<file path="config.mk">
export PLATFORM = asap7
export DESIGN_NAME = switch_bank_reader
export DESIGN_NICKNAME = d
export VERILOG_FILES = /design/src/rtl/switch_bank_reader.sv
export SDC_FILE = /design/constraint.sdc
export NUM_CORES = 1
export LEC_CHECK = 0
export BUFFER_PORTS_ARGS = -buffer_cell BUFx2_ASAP7_75t_R
export CAP_MARGIN = 40
export CORE_MARGIN = 0.5
export CORE_UTILIZATION = 55
export CORNER = BC
export DETAILED_ROUTE_END_ITERATION = 12
export PLACE_DENSITY = 0.88
export SETUP_SLACK_MARGIN = 50.0
export SLEW_MARGIN = 5
export SYNTH_ARGS = -nofsm -noshare
export SYNTH_HDL_FRONTEND = slang
export SYNTH_SLANG_ARGS = --single-unit
</file>
<file path="constraint.sdc">
# times in ps, capacitances in fF
create_clock -name iCpuClock -period 328 [get_ports iCpuClock]
set_input_delay 82 -clock iCpuClock [delete_from_list [all_inputs] [get_ports iCpuClock]]
set_output_delay 82 -clock iCpuClock [all_outputs]
set_load 1 [all_outputs]
</file>
<file path="src/rtl/switch_bank_reader.sv">
`default_nettype none
// ==========================================================================
// switch_bank_reader: synchronised, debounced DIP-switch reader with sticky
// per-bit change flags, change IRQ and a two-word memory-mapped read port.
// Revision 1.0
// ==========================================================================
module switch_bank_reader #(
  parameter int SW_WIDTH        = 24,
  parameter int DATA_WIDTH      = 16,
  parameter int DEBOUNCE_CYCLES = 20000,
  parameter int SYNC_STAGES     = 2
) (
  input  logic                  iCpuClock,
  input  logic                  iCpuReset,
  input  logic                  iDoSwitchRead,
  input  logic [1:0]            iSwitchAddress,
  input  logic [SW_WIDTH-1:0]   iFpgaSwitches,
  output logic [DATA_WIDTH-1:0] oSwitchDataRead,
  output logic                  oSwitchChangeIrq
);

  localparam int c_CNT_WIDTH = (DEBOUNCE_CYCLES > 2) ? $clog2(DEBOUNCE_CYCLES) : 1;
  localparam logic [c_CNT_WIDTH-1:0] c_CNT_LAST = c_CNT_WIDTH'(DEBOUNCE_CYCLES - 1);

  logic [SYNC_STAGES-1:0][SW_WIDTH-1:0] sync_q, sync_d;
  logic [c_CNT_WIDTH-1:0]               cnt_q, cnt_d;
  logic [SW_WIDTH-1:0]                  sample_q, sample_d;
  logic [SW_WIDTH-1:0]                  deb_q, deb_d;
  logic [SW_WIDTH-1:0]                  flags_q, flags_d;
  logic [DATA_WIDTH-1:0]                rd_q, rd_d;
  logic                                 irq_q, irq_d;

  logic                tick;
  logic [SW_WIDTH-1:0] synced;
  logic [SW_WIDTH-1:0] accept;
  logic [SW_WIDTH-1:0] clr;

  always_comb begin
    sync_d   = {sync_q[SYNC_STAGES-2:0], iFpgaSwitches};
    synced   = sync_q[SYNC_STAGES-1];
    tick     = (cnt_q == c_CNT_LAST);
    cnt_d    = tick ? '0 : cnt_q + 1'b1;

    // A bit is accepted only when two consecutive tick samples agree.
    accept   = '0;
    sample_d = sample_q;
    if (tick) begin
      sample_d = synced;
      accept   = ~(synced ^ sample_q) & (synced ^ deb_q);
    end
    deb_d    = deb_q ^ accept;

    clr      = '0;
    rd_d     = rd_q;
    if (iDoSwitchRead) begin
      case (iSwitchAddress)
        2'b00: rd_d = deb_q[DATA_WIDTH-1:0];
        2'b01: rd_d = DATA_WIDTH'(deb_q[SW_WIDTH-1:DATA_WIDTH]);
        2'b10: begin
          rd_d                 = flags_q[DATA_WIDTH-1:0];
          clr[DATA_WIDTH-1:0]  = '1;
        end
        default: begin
          rd_d                       = DATA_WIDTH'(flags_q[SW_WIDTH-1:DATA_WIDTH]);
          clr[SW_WIDTH-1:DATA_WIDTH] = '1;
        end
      endcase
    end

    // New changes override a same-edge clear so no change is lost.
    flags_d  = (flags_q & ~clr) | accept;
    irq_d    = |flags_d;
  end

  always_ff @(negedge iCpuClock or posedge iCpuReset) begin
    if (iCpuReset) begin
      sync_q   <= '0;
      cnt_q    <= '0;
      sample_q <= '0;
      deb_q    <= '0;
      flags_q  <= '0;
      rd_q     <= '0;
      irq_q    <= 1'b0;
    end else begin
      sync_q   <= sync_d;
      cnt_q    <= cnt_d;
      sample_q <= sample_d;
      deb_q    <= deb_d;
      flags_q  <= flags_d;
      rd_q     <= rd_d;
      irq_q    <= irq_d;
    end
  end

  assign oSwitchDataRead  = rd_q;
  assign oSwitchChangeIrq = irq_q;

endmodule
`default_nettype wire

</file>
# Yosys cells after proc, flatten, opt, wreduce, memory -nomap -nowiden
# Index checks and enable logic that the tools add are counted.
# totals
regBits,152
latch_bits,0
mem_bits_rw,0
rom_bits,0
output_inout_bits,17
wordCells,29
mem_count,0
# classes
add_sub_neg,1
n_mul,0
div_mod_pow,0
n_lt_le_gt_ge,0
eq_ne,3
n_shift,0
muxes,6
bitwise_logic,8
reduce_logical,3
# op_table
op,n
$xor 24x24->24,3
$and 24x24->24,2
$mux 24,2
$not 24->24,2
$pmux 16 s3,1
$or 24x24->24,1
$reduce_or 24->1,1
$mux 16,1
$add 15x1->15 const B,1
$eq 15x15->1 const B,1
$mux 15,1
$mux 8,1
$reduce_or 3->1,1
$eq 2x1->1 const B,1
$eq 2x2->1 const B,1
$logic_not 2->1,1

# Depth between registers and ports, before layout
# Gate-level depths: netlist of the first run.
# logic_depth
depth_word,8
mapped_depth,7
mapped_depth_nobuf,6

==> results of run 1 <==
final timing paths:
check                              startpoint            endpoint  slack [ps]  depth (start not counted)
max in group asynchronous           iCpuReset          synced[22]          84                          3
min                                sync_d[40]          synced[16]          26                          1
min reg2reg                        sync_d[40]          synced[16]          26                          1
min in group asynchronous           iCpuReset            deb_q[9]         182                          2
max reg2reg                          cnt_q[8]        sample_q[10]          63                          6
max                        oSwitchDataRead[4]  oSwitchDataRead[4]         -65                          2
cell families after synthesis:
kind of cell	synth area share, %
other cells	0.04409
flops	58.08
compound gates	21.38
xor+xnor	1.132
simple gates	14.27
buf+inv	5.085
area by class of cell:
cell class | count | area (sq um)
clock buffer | 20 | 4.476
fill | 724 | 43.05
tap | 98 | 2.858
timing repair buffer | 108 | 11.81
inverter | 76 | 3.718
sequential | 152 | 57.62
multi-input combinational | 359 | 38.20
tie | 152 | 6.648
clock inverter | 164 | 8.077
timing repair:
item,CTS,global route
cloned,0,2
setup endpoints to repair,50,36
pin swaps,13,14
resized for setup,72,23
setup buffers,22,9
layout by cell type, fill, tap and decap left out, drive strengths merged:
master     count
OA21          43
OR4            8
NOR3           1
NAND2         27
AND5           2
XNOR2          1
AND3          20
AO211          1
OA211          5
OAI22         16
OR2            2
AOI21         46
NOR2          32
OR5            2
INV          237
BUF          128
DFFASRHQN    152
OAI21          7
TIEHI        152
AO21          71
AND2          41
XOR2           6
AND4           4
OA31           1
OR3           17
CKINVDC        3
OA222          6
sequential cells by signal, summed over array words and instances (netlist names):
name              cells
cnt_q                15
deb_q                24
flags_q              24
oSwitchChangeIrq      1
oSwitchDataRead      16
sample_q             24
sync_d               24
synced               24
power by group through the flow:
stage	clock network (W)	registers, W	logic, W
3_3_place_gp	0.000139	0.000494	0.0000970
3_5_place_dp	0.000139	0.000495	0.0000981
6_report	0.00103	0.000488	0.000138
4_1_cts	0.00102	0.000488	0.000123
2_1_floorplan	0.000139	0.000493	0.0000714
5_1_grt	0.00109	0.000489	0.000144
metal layers:
metal | vias up | part of all wire (%) | GRT usage (%)
M7 | - | 0 | 0
M1 | 2717 | - | -
M5 | 0 | 3.2 | 4.988
M4 | 114 | 13 | 6.101
M6 | 0 | 0 | 0
M3 | 649 | 55 | 24.67
M2 | 4026 | 29 | 24.45
worst max-delay path: stages, from the launching register on:
cell and delay (ps):
DFFASRHQNx1 41, INVx1 12, BUFx3 14
metrics by stage:
| step | total power (W) | std cells | worst slack [ps] | hold WS, ps |
|---|---|---|---|---|
| floorplan | 0.0007036 | 763 | -51.33 | 30.83 |
| global placement | 0.0007305 | 913 | -63.20 | 30.89 |
| detailed placement | 0.0007320 | 913 | -63.57 | 31.05 |
| CTS | 0.001629 | 1118 | -53.19 | 26.62 |
| global route | 0.001727 | 1129 | -68.42 | 27.50 |
| finish | 0.001657 | 1129 | -64.73 | 25.84 |
==> impl_results.md, run 1 <==
- Synth warn: 1
- Arrival @ worst endpoint: between 300 and 400 ps
- M4 wire len: 262 um
- Root Driver: BUFx4
- Antenna Cells: 0
- Routability cong.: 0.5430
- Worst hold-check path type: flip-flop to flip-flop
- Core Region: about 180 sq um
- DRT Pass-1 Iters: 4
- Slew margin rel.: 50.65%
- Async SR Flop Fraction: 100.0%
- Number of buffers created by CTS: 17
- Most frequent cell after synthesis: DFFASRHQNx1
- Seq/Total Area, Yosys: around 58%
- Design area: around 130 sq um
- Violated checks: negative setup slack
- CP Launch Type: flip-flop
- Clock share of power: between 60% and 70%
- Die span in y: ~14 um
- Worst-margin pin slew: between 150 and 200 ps
- Sw Pwr: 0.0006062 W
- Vias per inst: 6.648
- Fin nets: around 1000
- Pwr/cell area: 12420 nW/um^2
- Final WL: 2086 um
- DP Area: roughly 110 sq um
- Clock transition at the registers of the reported paths: about 13 ps
- M3 WL: 1150 um
- Worst skew pair latency: between 70 and 80 ps
- Combinational fraction of design power: roughly 8.3%
- Max-slew violations: 0
- Number of synthesized register bits: around 150
- Wl on M2: ~610 um
- DP Wirelength: 1153 um
- CP Data Required Time: 246 ps
- Mapped Area: approximately 99 sq um
- Synthesized area per cell: approximately 0.16 sq um
- Switching share of power: ~37%
- Yosys top cell by area: DFFASRHQNx1
- CTS tree: done
- Cells after Synth: between 600 and 700
- Starting Density: between 50% and 60%
- Pin count of the biggest net entering global routing: between 60 and 70
- Synth area leaders: DFFASRHQNx1, AO21x1, AOI21x1, OA21x2, AND2x2
- Final TNS setup: -954.7 ps
- # hold bufs at CTS: 0
- Number of global-route vias before repair: around 7300
- Final Setup Violations: 18
- DRT antenna net count: 0
- Syn-to-layout area delta: 34.48%
- RSZ-0062 raised after global routing: true
- Final Hold Violating Endpoints: 0
- Max FO, Critical Path: 2
- Synth top area share: 58.08%
- Maximum Capacitance Violations: 0
- Dominant synthesized flop cell: DFFASRHQNx1
- Clock sinks: ~150
- Sequential share of power: slightly below 30%
- PortBufs: between 40 and 50
- Synth cell types: 30
- Num rows: 49
- DR DRC count: 0
- P_leak: around 67 nW
- Status: finished, violations left
- Kind of critical path: flip-flop to primary output
- Initial DRC count: about 230
- CTS H-tree lvls: 4
- Internal power: roughly 0.0011 W
- Die X: 14.43 um
- First-pass GRT wire length: between 3000 and 4000 um
- Die area: ~210 sq um
- Most frequent cells after synthesis: DFFASRHQNx1, INVx1, AO21x1
- CP Capture Type: primary output
- GRT Overall Usage: 12.16%
- Avg WL per Cell: between 1.5 and 2 um
- Clock Tree Buf Depth: 2
- Setup ws final: -64.73 ps
- Peak supply drop: ~0.0052 V
- Grt ovf: 0
- Top-Level Pins: 46
- Vias: around 7500
- Final Skew: between 7 and 8 ps
- Post-Route Utilization: 75.60%
- Share of cells above drive strength 1: a little over a quarter
No activity file was read; power rests on OpenSTA's default activity.
==> run 2, diff against run 1 <==
Settings changed: CORE_UTILIZATION 55 to 30, PLACE_DENSITY 0.88 to 0.59.
==> run 2 against run 1 <==
Against the previous run: the run still ends with negative setup slack unresolved; worst hold slack worse by 0.34 ps; count of clock-buffer cells in the layout up 1; register-to-register slack lost 3 ps; sequential share of layout area shrank 0.30 points; critical endpoint is now oSwitchDataRead[8]; highest routed layer unchanged.
==> impl_results.md, run 2 (synthesis results as in run 1) <==
- DP Wirelength: 1311 um (+14%)
- GRT Overall Usage: 6.590% (-5.6 points)
- Worst-margin pin slew: 133.0 ps (-24.92 ps)
- Post-Route Utilization: 40.93% (-35 points)
- Final Setup Violations: 17 (-1)
- Top-Level Pins: 46 (unchanged)
- Starting Density: 30.22% (-26 points)
- DRT Pass-1 Iters: 4 (unchanged)
- Worst hold-check path type: flip-flop to flip-flop
- Vias: 6932 (-7.6%)
- Number of global-route vias before repair: 6865 (-5.5%)
- RSZ-0062 raised after global routing: true
- Kind of critical path: flip-flop to primary output
- Max FO, Critical Path: 2 (unchanged)
- Antenna Cells: 0 (unchanged)
- CTS tree: done
- Avg WL per Cell: 1.622 um (-12%)
- CP Data Required Time: 246 ps (about the same)
- Vias per inst: 5.976 (-10%)
- Die X: 19.18 um (+33%)
- Die span in y: 19.18 um (+33%)
- Clock Tree Buf Depth: 2 (unchanged)
- Final WL: 1882 um (-9.8%)
- Share of cells above drive strength 1: 25.83% (-0.46 points)
- # hold bufs at CTS: 0 (unchanged)
- Finished Layout Cells: 1160 (+2.7%)
- Root Driver: BUFx4
- Arrival @ worst endpoint: 301 ps (-10 ps)
- Fin nets: 1043 (-0.38%)
- Buffers & Inverters on Critical Path: 2 (unchanged)
- Register Area: 57.62 sq um (unchanged)
- Max-slew violations: 0 (unchanged)
- Worst skew pair latency: 73 ps (-3 ps)
- Fillers: 1651 (+130%)
- Clock sinks: 152 (unchanged)
- Peak supply drop: 0.006519 V (+25%)
- First-pass GRT wire length: 3102 um (-4.3%)
- Die area: 368.0 sq um (+77%)
- M4 wire len: 159 um (-39%)
- Pin count of the biggest net entering global routing: 31 (-50%)
- Core Region: 328.2 sq um (+86%)
- CTS H-tree lvls: 4 (unchanged)
- CP Capture Type: primary output
- Final Skew: 6.548 ps (-0.5418 ps)
- Power Total: 0.001695 W (+2.3%)
- Routability cong.: 0.5254 (-3.2%)
- Wl on M2: 721 um (+19%)
- CP Launch Type: flip-flop
- Crit-path cells: INVx1 > BUFx3
- Num rows: 67 (+37%)
- Pwr/cell area: 12610 nW/um^2 (+1.6%)
- DRT antenna net count: 0 (unchanged)
- Slew margin rel.: 58.44% (+7.8 points)
- Syn-to-layout area delta: 35.42%
- Critical path's top delay family: flip-flops
- Status: finished, violations left
- Number of buffers created by CTS: 17 (unchanged)
- Violated checks: negative setup slack
- Multi-input combinational cell area: 37.73 sq um (-1.2%)
- Max stage delay on crit path: 42 ps (about the same)
- Maximum Capacitance Violations: 0 (unchanged)
- Crit-path slowest cell: DFFASRHQNx1
- P_leak: 66.07 nW (-1.3%)
- Initial DRC count: 144 (-37%)
- PortBufs: 45 (unchanged)
- Clock transition at the registers of the reported paths: 9 ps (-4 ps)
- Commonest non-fill, non-tap cells in the layout: INVx1, DFFASRHQNx1, TIEHIx1, AO21x1, BUFx3
- Grt ovf: 0 (unchanged)
- M3 WL: 932 um (-19%)
- Placed Instances: 951 (+4.2%)
- Setup ws final: -54.60 ps (+10.13 ps)
- Final Hold Violating Endpoints: 0 (unchanged)
- Most common cell after layout, fill and taps aside: INVx1
- DR DRC count: 0 (unchanged)
-- run 2: cell type report --
| type | count | share of cell area [%] |
|---|---|---|
| inverters | 76 | 2.778 |
| clock buffers | 21 | 3.657 |
| repair buffers | 104 | 8.140 |
| tie cells | 152 | 4.949 |
| clock inverters | 162 | 6.588 |
| multi-input cells | 359 | 28.09 |
| flip-flops and latches | 152 | 42.89 |
| well taps | 134 | 2.909 |
-- run 2: power by group --
| group | switching, W | internal (W) | leakage [nW] |
|---|---|---|---|
| combinational | 0.0000677 | 0.0000598 | 41.5 |
| clock | 0.000521 | 0.000558 | 8.23 |
| sequential | 0.0000149 | 0.000473 | 16.3 |
-- run 2: stage by stage --
stage | hold slack, ps | instance area [sq um] | setup WS, ps | TNS, ps
after floorplan | 30.83 | 106.8 | -51.33 | -575.1
after global placement | 30.88 | 115.4 | -63.47 | -1265
after detailed placement | 31.11 | 115.4 | -63.85 | -1295
after CTS | 26.80 | 133.2 | -57.60 | -924.9
after global routing | 28.08 | 134.3 | -60.98 | -1000
final | 25.50 | 134.3 | -54.60 | -886.4
-- run 2: path summary, 6_finish.rpt --
check	start	endpoint	slack, ps	cells past startpoint
max	oSwitchDataRead[8]	oSwitchDataRead[8]	-55	2
min	sync_d[36]	synced[12]	26	1
max reg2reg	cnt_q[6]	deb_q[15]	60	6
min reg2reg	sync_d[36]	synced[12]	26	1
max in group asynchronous	iCpuReset	deb_q[22]	85	3
min in group asynchronous	iCpuReset	sync_d[33]	184	2
-- run 2: metal layers --
metal / part of all wire [%] / global-route usage, % / up-vias
M4: 8.4 / 3.494 / 99
M1: - / - / 2708
M3: 50 / 12.18 / 338
M6: 0 / 0 / 0
M7: 0 / 0 / -
M5: 3.6 / 3.300 / 0
M2: 38 / 13.81 / 3787
-- run 2: repair_timing --
| action | CTS | global route |
|---|---|---|
| cloned | 0 | 1 |
| gates resized for setup | 65 | 10 |
| setup buffers | 19 | 7 |
| setup endpoints to repair | 50 | 37 |
| pin swaps | 10 | 6 |
==> run 3, diff against run 2 <==
Settings changed: CORE_MARGIN 0.5 to unset, CORE_UTILIZATION 30 to 55, CTS_CLUSTER_SIZE set to 30, PLACE_DENSITY 0.59 to 0.88.
==> run 3 against run 2 <==
Against the previous run: the run still ends with negative setup slack unresolved; global-route usage grew 3.5 points; clock power down 8%; flip-flop and latch count stayed put; worst hold slack better by 0.29 ps; first-iteration DRC count is 30% higher; clock skew is 0.51 ps lower; critical path type unchanged; largest power group unchanged.
==> impl_results.md, run 3 (synthesis results as in run 1) <==
- Status: finished, violations left
- Violated checks: negative setup slack
- Starting Density: 55.99% (+26 points)
- Combinational fraction of design power: 8.5% (+1.0 points)
- Crit-path cells: INVx1 > BUFx3
- Vias: 7407 (+6.9%)
- Fin nets: 1050 (+0.67%)
- Worst hold-check path type: flip-flop to flip-flop
- Crit-path slowest cell: DFFASRHQNx1
- CTS tree: done
- # hold bufs at CTS: 0 (unchanged)
- P_leak: 67.29 nW (+1.8%)
- Sw Pwr: 0.0005805 W (-3.9%)
- CP Capture Type: primary output
- Finished Layout Cells: 1130 (-2.6%)
- Clock Tree Buf Depth: 2 (unchanged)
- M3 Use GR: 20.19% (+8.0 points)
- Die X: 15.43 um (-20%)
- Hold depth: 1 (unchanged)
- Number of global-route vias before repair: 7146 (+4.1%)
- DP Area: 114.4 sq um (-0.83%)
- CP Launch Type: flip-flop
- M2 usage: 20.51% (+6.7 points)
- DP Wirelength: 1211 um (-7.6%)
- GRT Overall Usage: 10.10% (+3.5 points)
- DR DRC count: 0 (unchanged)
- Worst-margin pin slew: 115.2 ps (-17.82 ps)
- Max stage delay on crit path: 40 ps (-2 ps)
- Max-slew violations: 0 (unchanged)
- Register Area: 57.62 sq um (unchanged)
- Sequential share of power: 30.0% (+1.2 points)
- First-pass GRT wire length: 3161 um (+1.9%)
- Slew margin rel.: 64.01% (+5.6 points)
- Die area: 238.1 sq um (-35%)
- Syn-to-layout area delta: 34.57%
- RR Endpoint: cnt_q[14]
- Hold path startpoint: sync_d[38]
- Maximum Capacitance Violations: 0 (unchanged)
- Num rows: 49 (-27%)
- Die span in y: 15.43 um (-20%)
- Vias per inst: 6.555 (+9.7%)
- Final Skew: 6.038 ps (-0.5103 ps)
- Kind of critical path: flip-flop to primary output
- Root Driver: BUFx4
- Antenna Cells: 0 (unchanged)
- Initial DRC count: 187 (+30%)
- Clock transition at the registers of the reported paths: 8 ps (about the same)
- Hold EP: synced[14]
- Avg WL per Cell: 1.796 um (+11%)
- Most common cell after layout, fill and taps aside: INVx1
- DRT antenna net count: 0 (unchanged)
- Final WL: 2030 um (+7.9%)
- Arrival @ worst endpoint: 304 ps (+3 ps)
- PortBufs: 45 (unchanged)
- Reg2Reg Setup Slack: 67 ps (+7 ps)
- Internal power: 0.001044 W (-4.3%)
- Peak supply drop: 0.005869 V (-10%)
- Core Region: 177.2 sq um (-46%)
- GR peak layer: M2
- Final Hold Violating Endpoints: 0 (unchanged)
- Pin count of the biggest net entering global routing: 62 (+100%)
- Grt ovf: 0 (unchanged)
- Pwr/cell area: 12170 nW/um^2 (-3.5%)
- Commonest non-fill, non-tap cells in the layout: INVx1, DFFASRHQNx1, TIEHIx1, AO21x1, BUFx3
- Final TNS setup: -916.1 ps (-29.65 ps)
- CTS H-tree lvls: 4 (unchanged)
- Max FO, Critical Path: 2 (unchanged)
- Post-Route Utilization: 75.35% (+34 points)
- Number of buffers created by CTS: 17 (unchanged)
- Design area: 133.5 sq um (-0.63%)
- Clock share of power: 61.4% (-2.3 points)
- RSZ-0062 raised after global routing: true
- Switching share of power: 35.73% (+0.10 points)
- Multi-input combinational cell area: 38.48 sq um (+2.0%)
- Fillers: 725 (-56%)
- CP Data Required Time: 246 ps (about the same)
- M4 Usage GRT: 4.418% (+0.92 points)
- Share of cells above drive strength 1: 26.36% (+0.53 points)
- Top-Level Pins: 46 (unchanged)
- Final Setup Violations: 17 (unchanged)
- Worst hold slack: 25.79 ps (+0.2898 ps)
- Worst R2R Path Depth: 6 (unchanged)
- DRT Pass-1 Iters: 4 (unchanged)
- Reg2reg start: cnt_q[0]
- Placed Instances: 918 (-3.5%)
- Worst skew pair latency: 73 ps (about the same)
- Setup ws final: -57.70 ps (-3.097 ps)
- Clock sinks: 152 (unchanged)
- Routability cong.: 0.5737 (+9.2%)
## run 3: changes by cell type in the layout (fill, tap and decap cells not counted), moves of 3 or more
cell	previous run	this run
AND2x4	6	14
INVx5	5	2
AND2x2	35	27
NAND2x1	25	21
CKINVDCx6p67	3	0
INVx3	1	4
NAND2x2	2	6
## run 3: what timing repair did
| action | 4_1_cts | 5_1_grt |
|---|---|---|
| pin swaps | 14 | 8 |
| endpoints found under the setup margin | 53 | 66 |
| resized for setup | 81 | 22 |
| setup buffers | 19 | 11 |
| cloned | 0 | 1 |
## run 3: power groups by stage
stage          registers [W]  clock network (W)  logic (W)
2_1_floorplan       0.000493           0.000139  0.0000714
3_3_place_gp        0.000494           0.000139  0.0000994
3_5_place_dp        0.000495           0.000139   0.000100
4_1_cts             0.000488           0.000990   0.000125
5_1_grt             0.000489            0.00106   0.000144
6_report            0.000488           0.000998   0.000138
## run 3: area by class of cell
type                    instances  share of cell area [%]
flip-flops and latches        152                   43.16
multi-input cells             359                   28.82
repair buffers                111                   9.054
clock inverters               161                   5.658
tie cells                     152                   4.980
clock buffers                  21                   3.375
inverters                      76                   2.807
well taps                      98                   2.141
## run 3: through the flow
step           power [W]  setup slack (ps)
3_3_place_gp   0.0007330            -70.39
3_5_place_dp   0.0007342            -70.43
2_1_floorplan  0.0007036            -51.33
6_report        0.001625            -57.70
4_1_cts         0.001603            -54.84
5_1_grt         0.001691            -63.24
## run 3: worst max-delay path, delay by kind of cell, from the launching register on
family | cells | cell delay (ps)
flops | 1 | 40
buf+inv | 2 | 27
## run 3: how the worst max path moves through the flow
stage                             startpoint                 end  slack, ps  depth (start not counted)
after global routing      oSwitchDataRead[6]  oSwitchDataRead[6]        -63                          2
after detailed placement   iSwitchAddress[0]    oSwitchChangeIrq        -70                          8
after CTS                 oSwitchDataRead[2]  oSwitchDataRead[2]        -55                          2
final                     oSwitchDataRead[6]  oSwitchDataRead[6]        -58                          2
after floorplan                iDoSwitchRead    oSwitchChangeIrq        -51                          7
after global placement     iSwitchAddress[0]    oSwitchChangeIrq        -70                          8
## run 3: routing by layer
layer	up-vias	wire length [um]
M7	-	0
M2	3964	621
M5	0	76
M6	0	0
M1	2721	-
M3	623	1088
M4	99	243
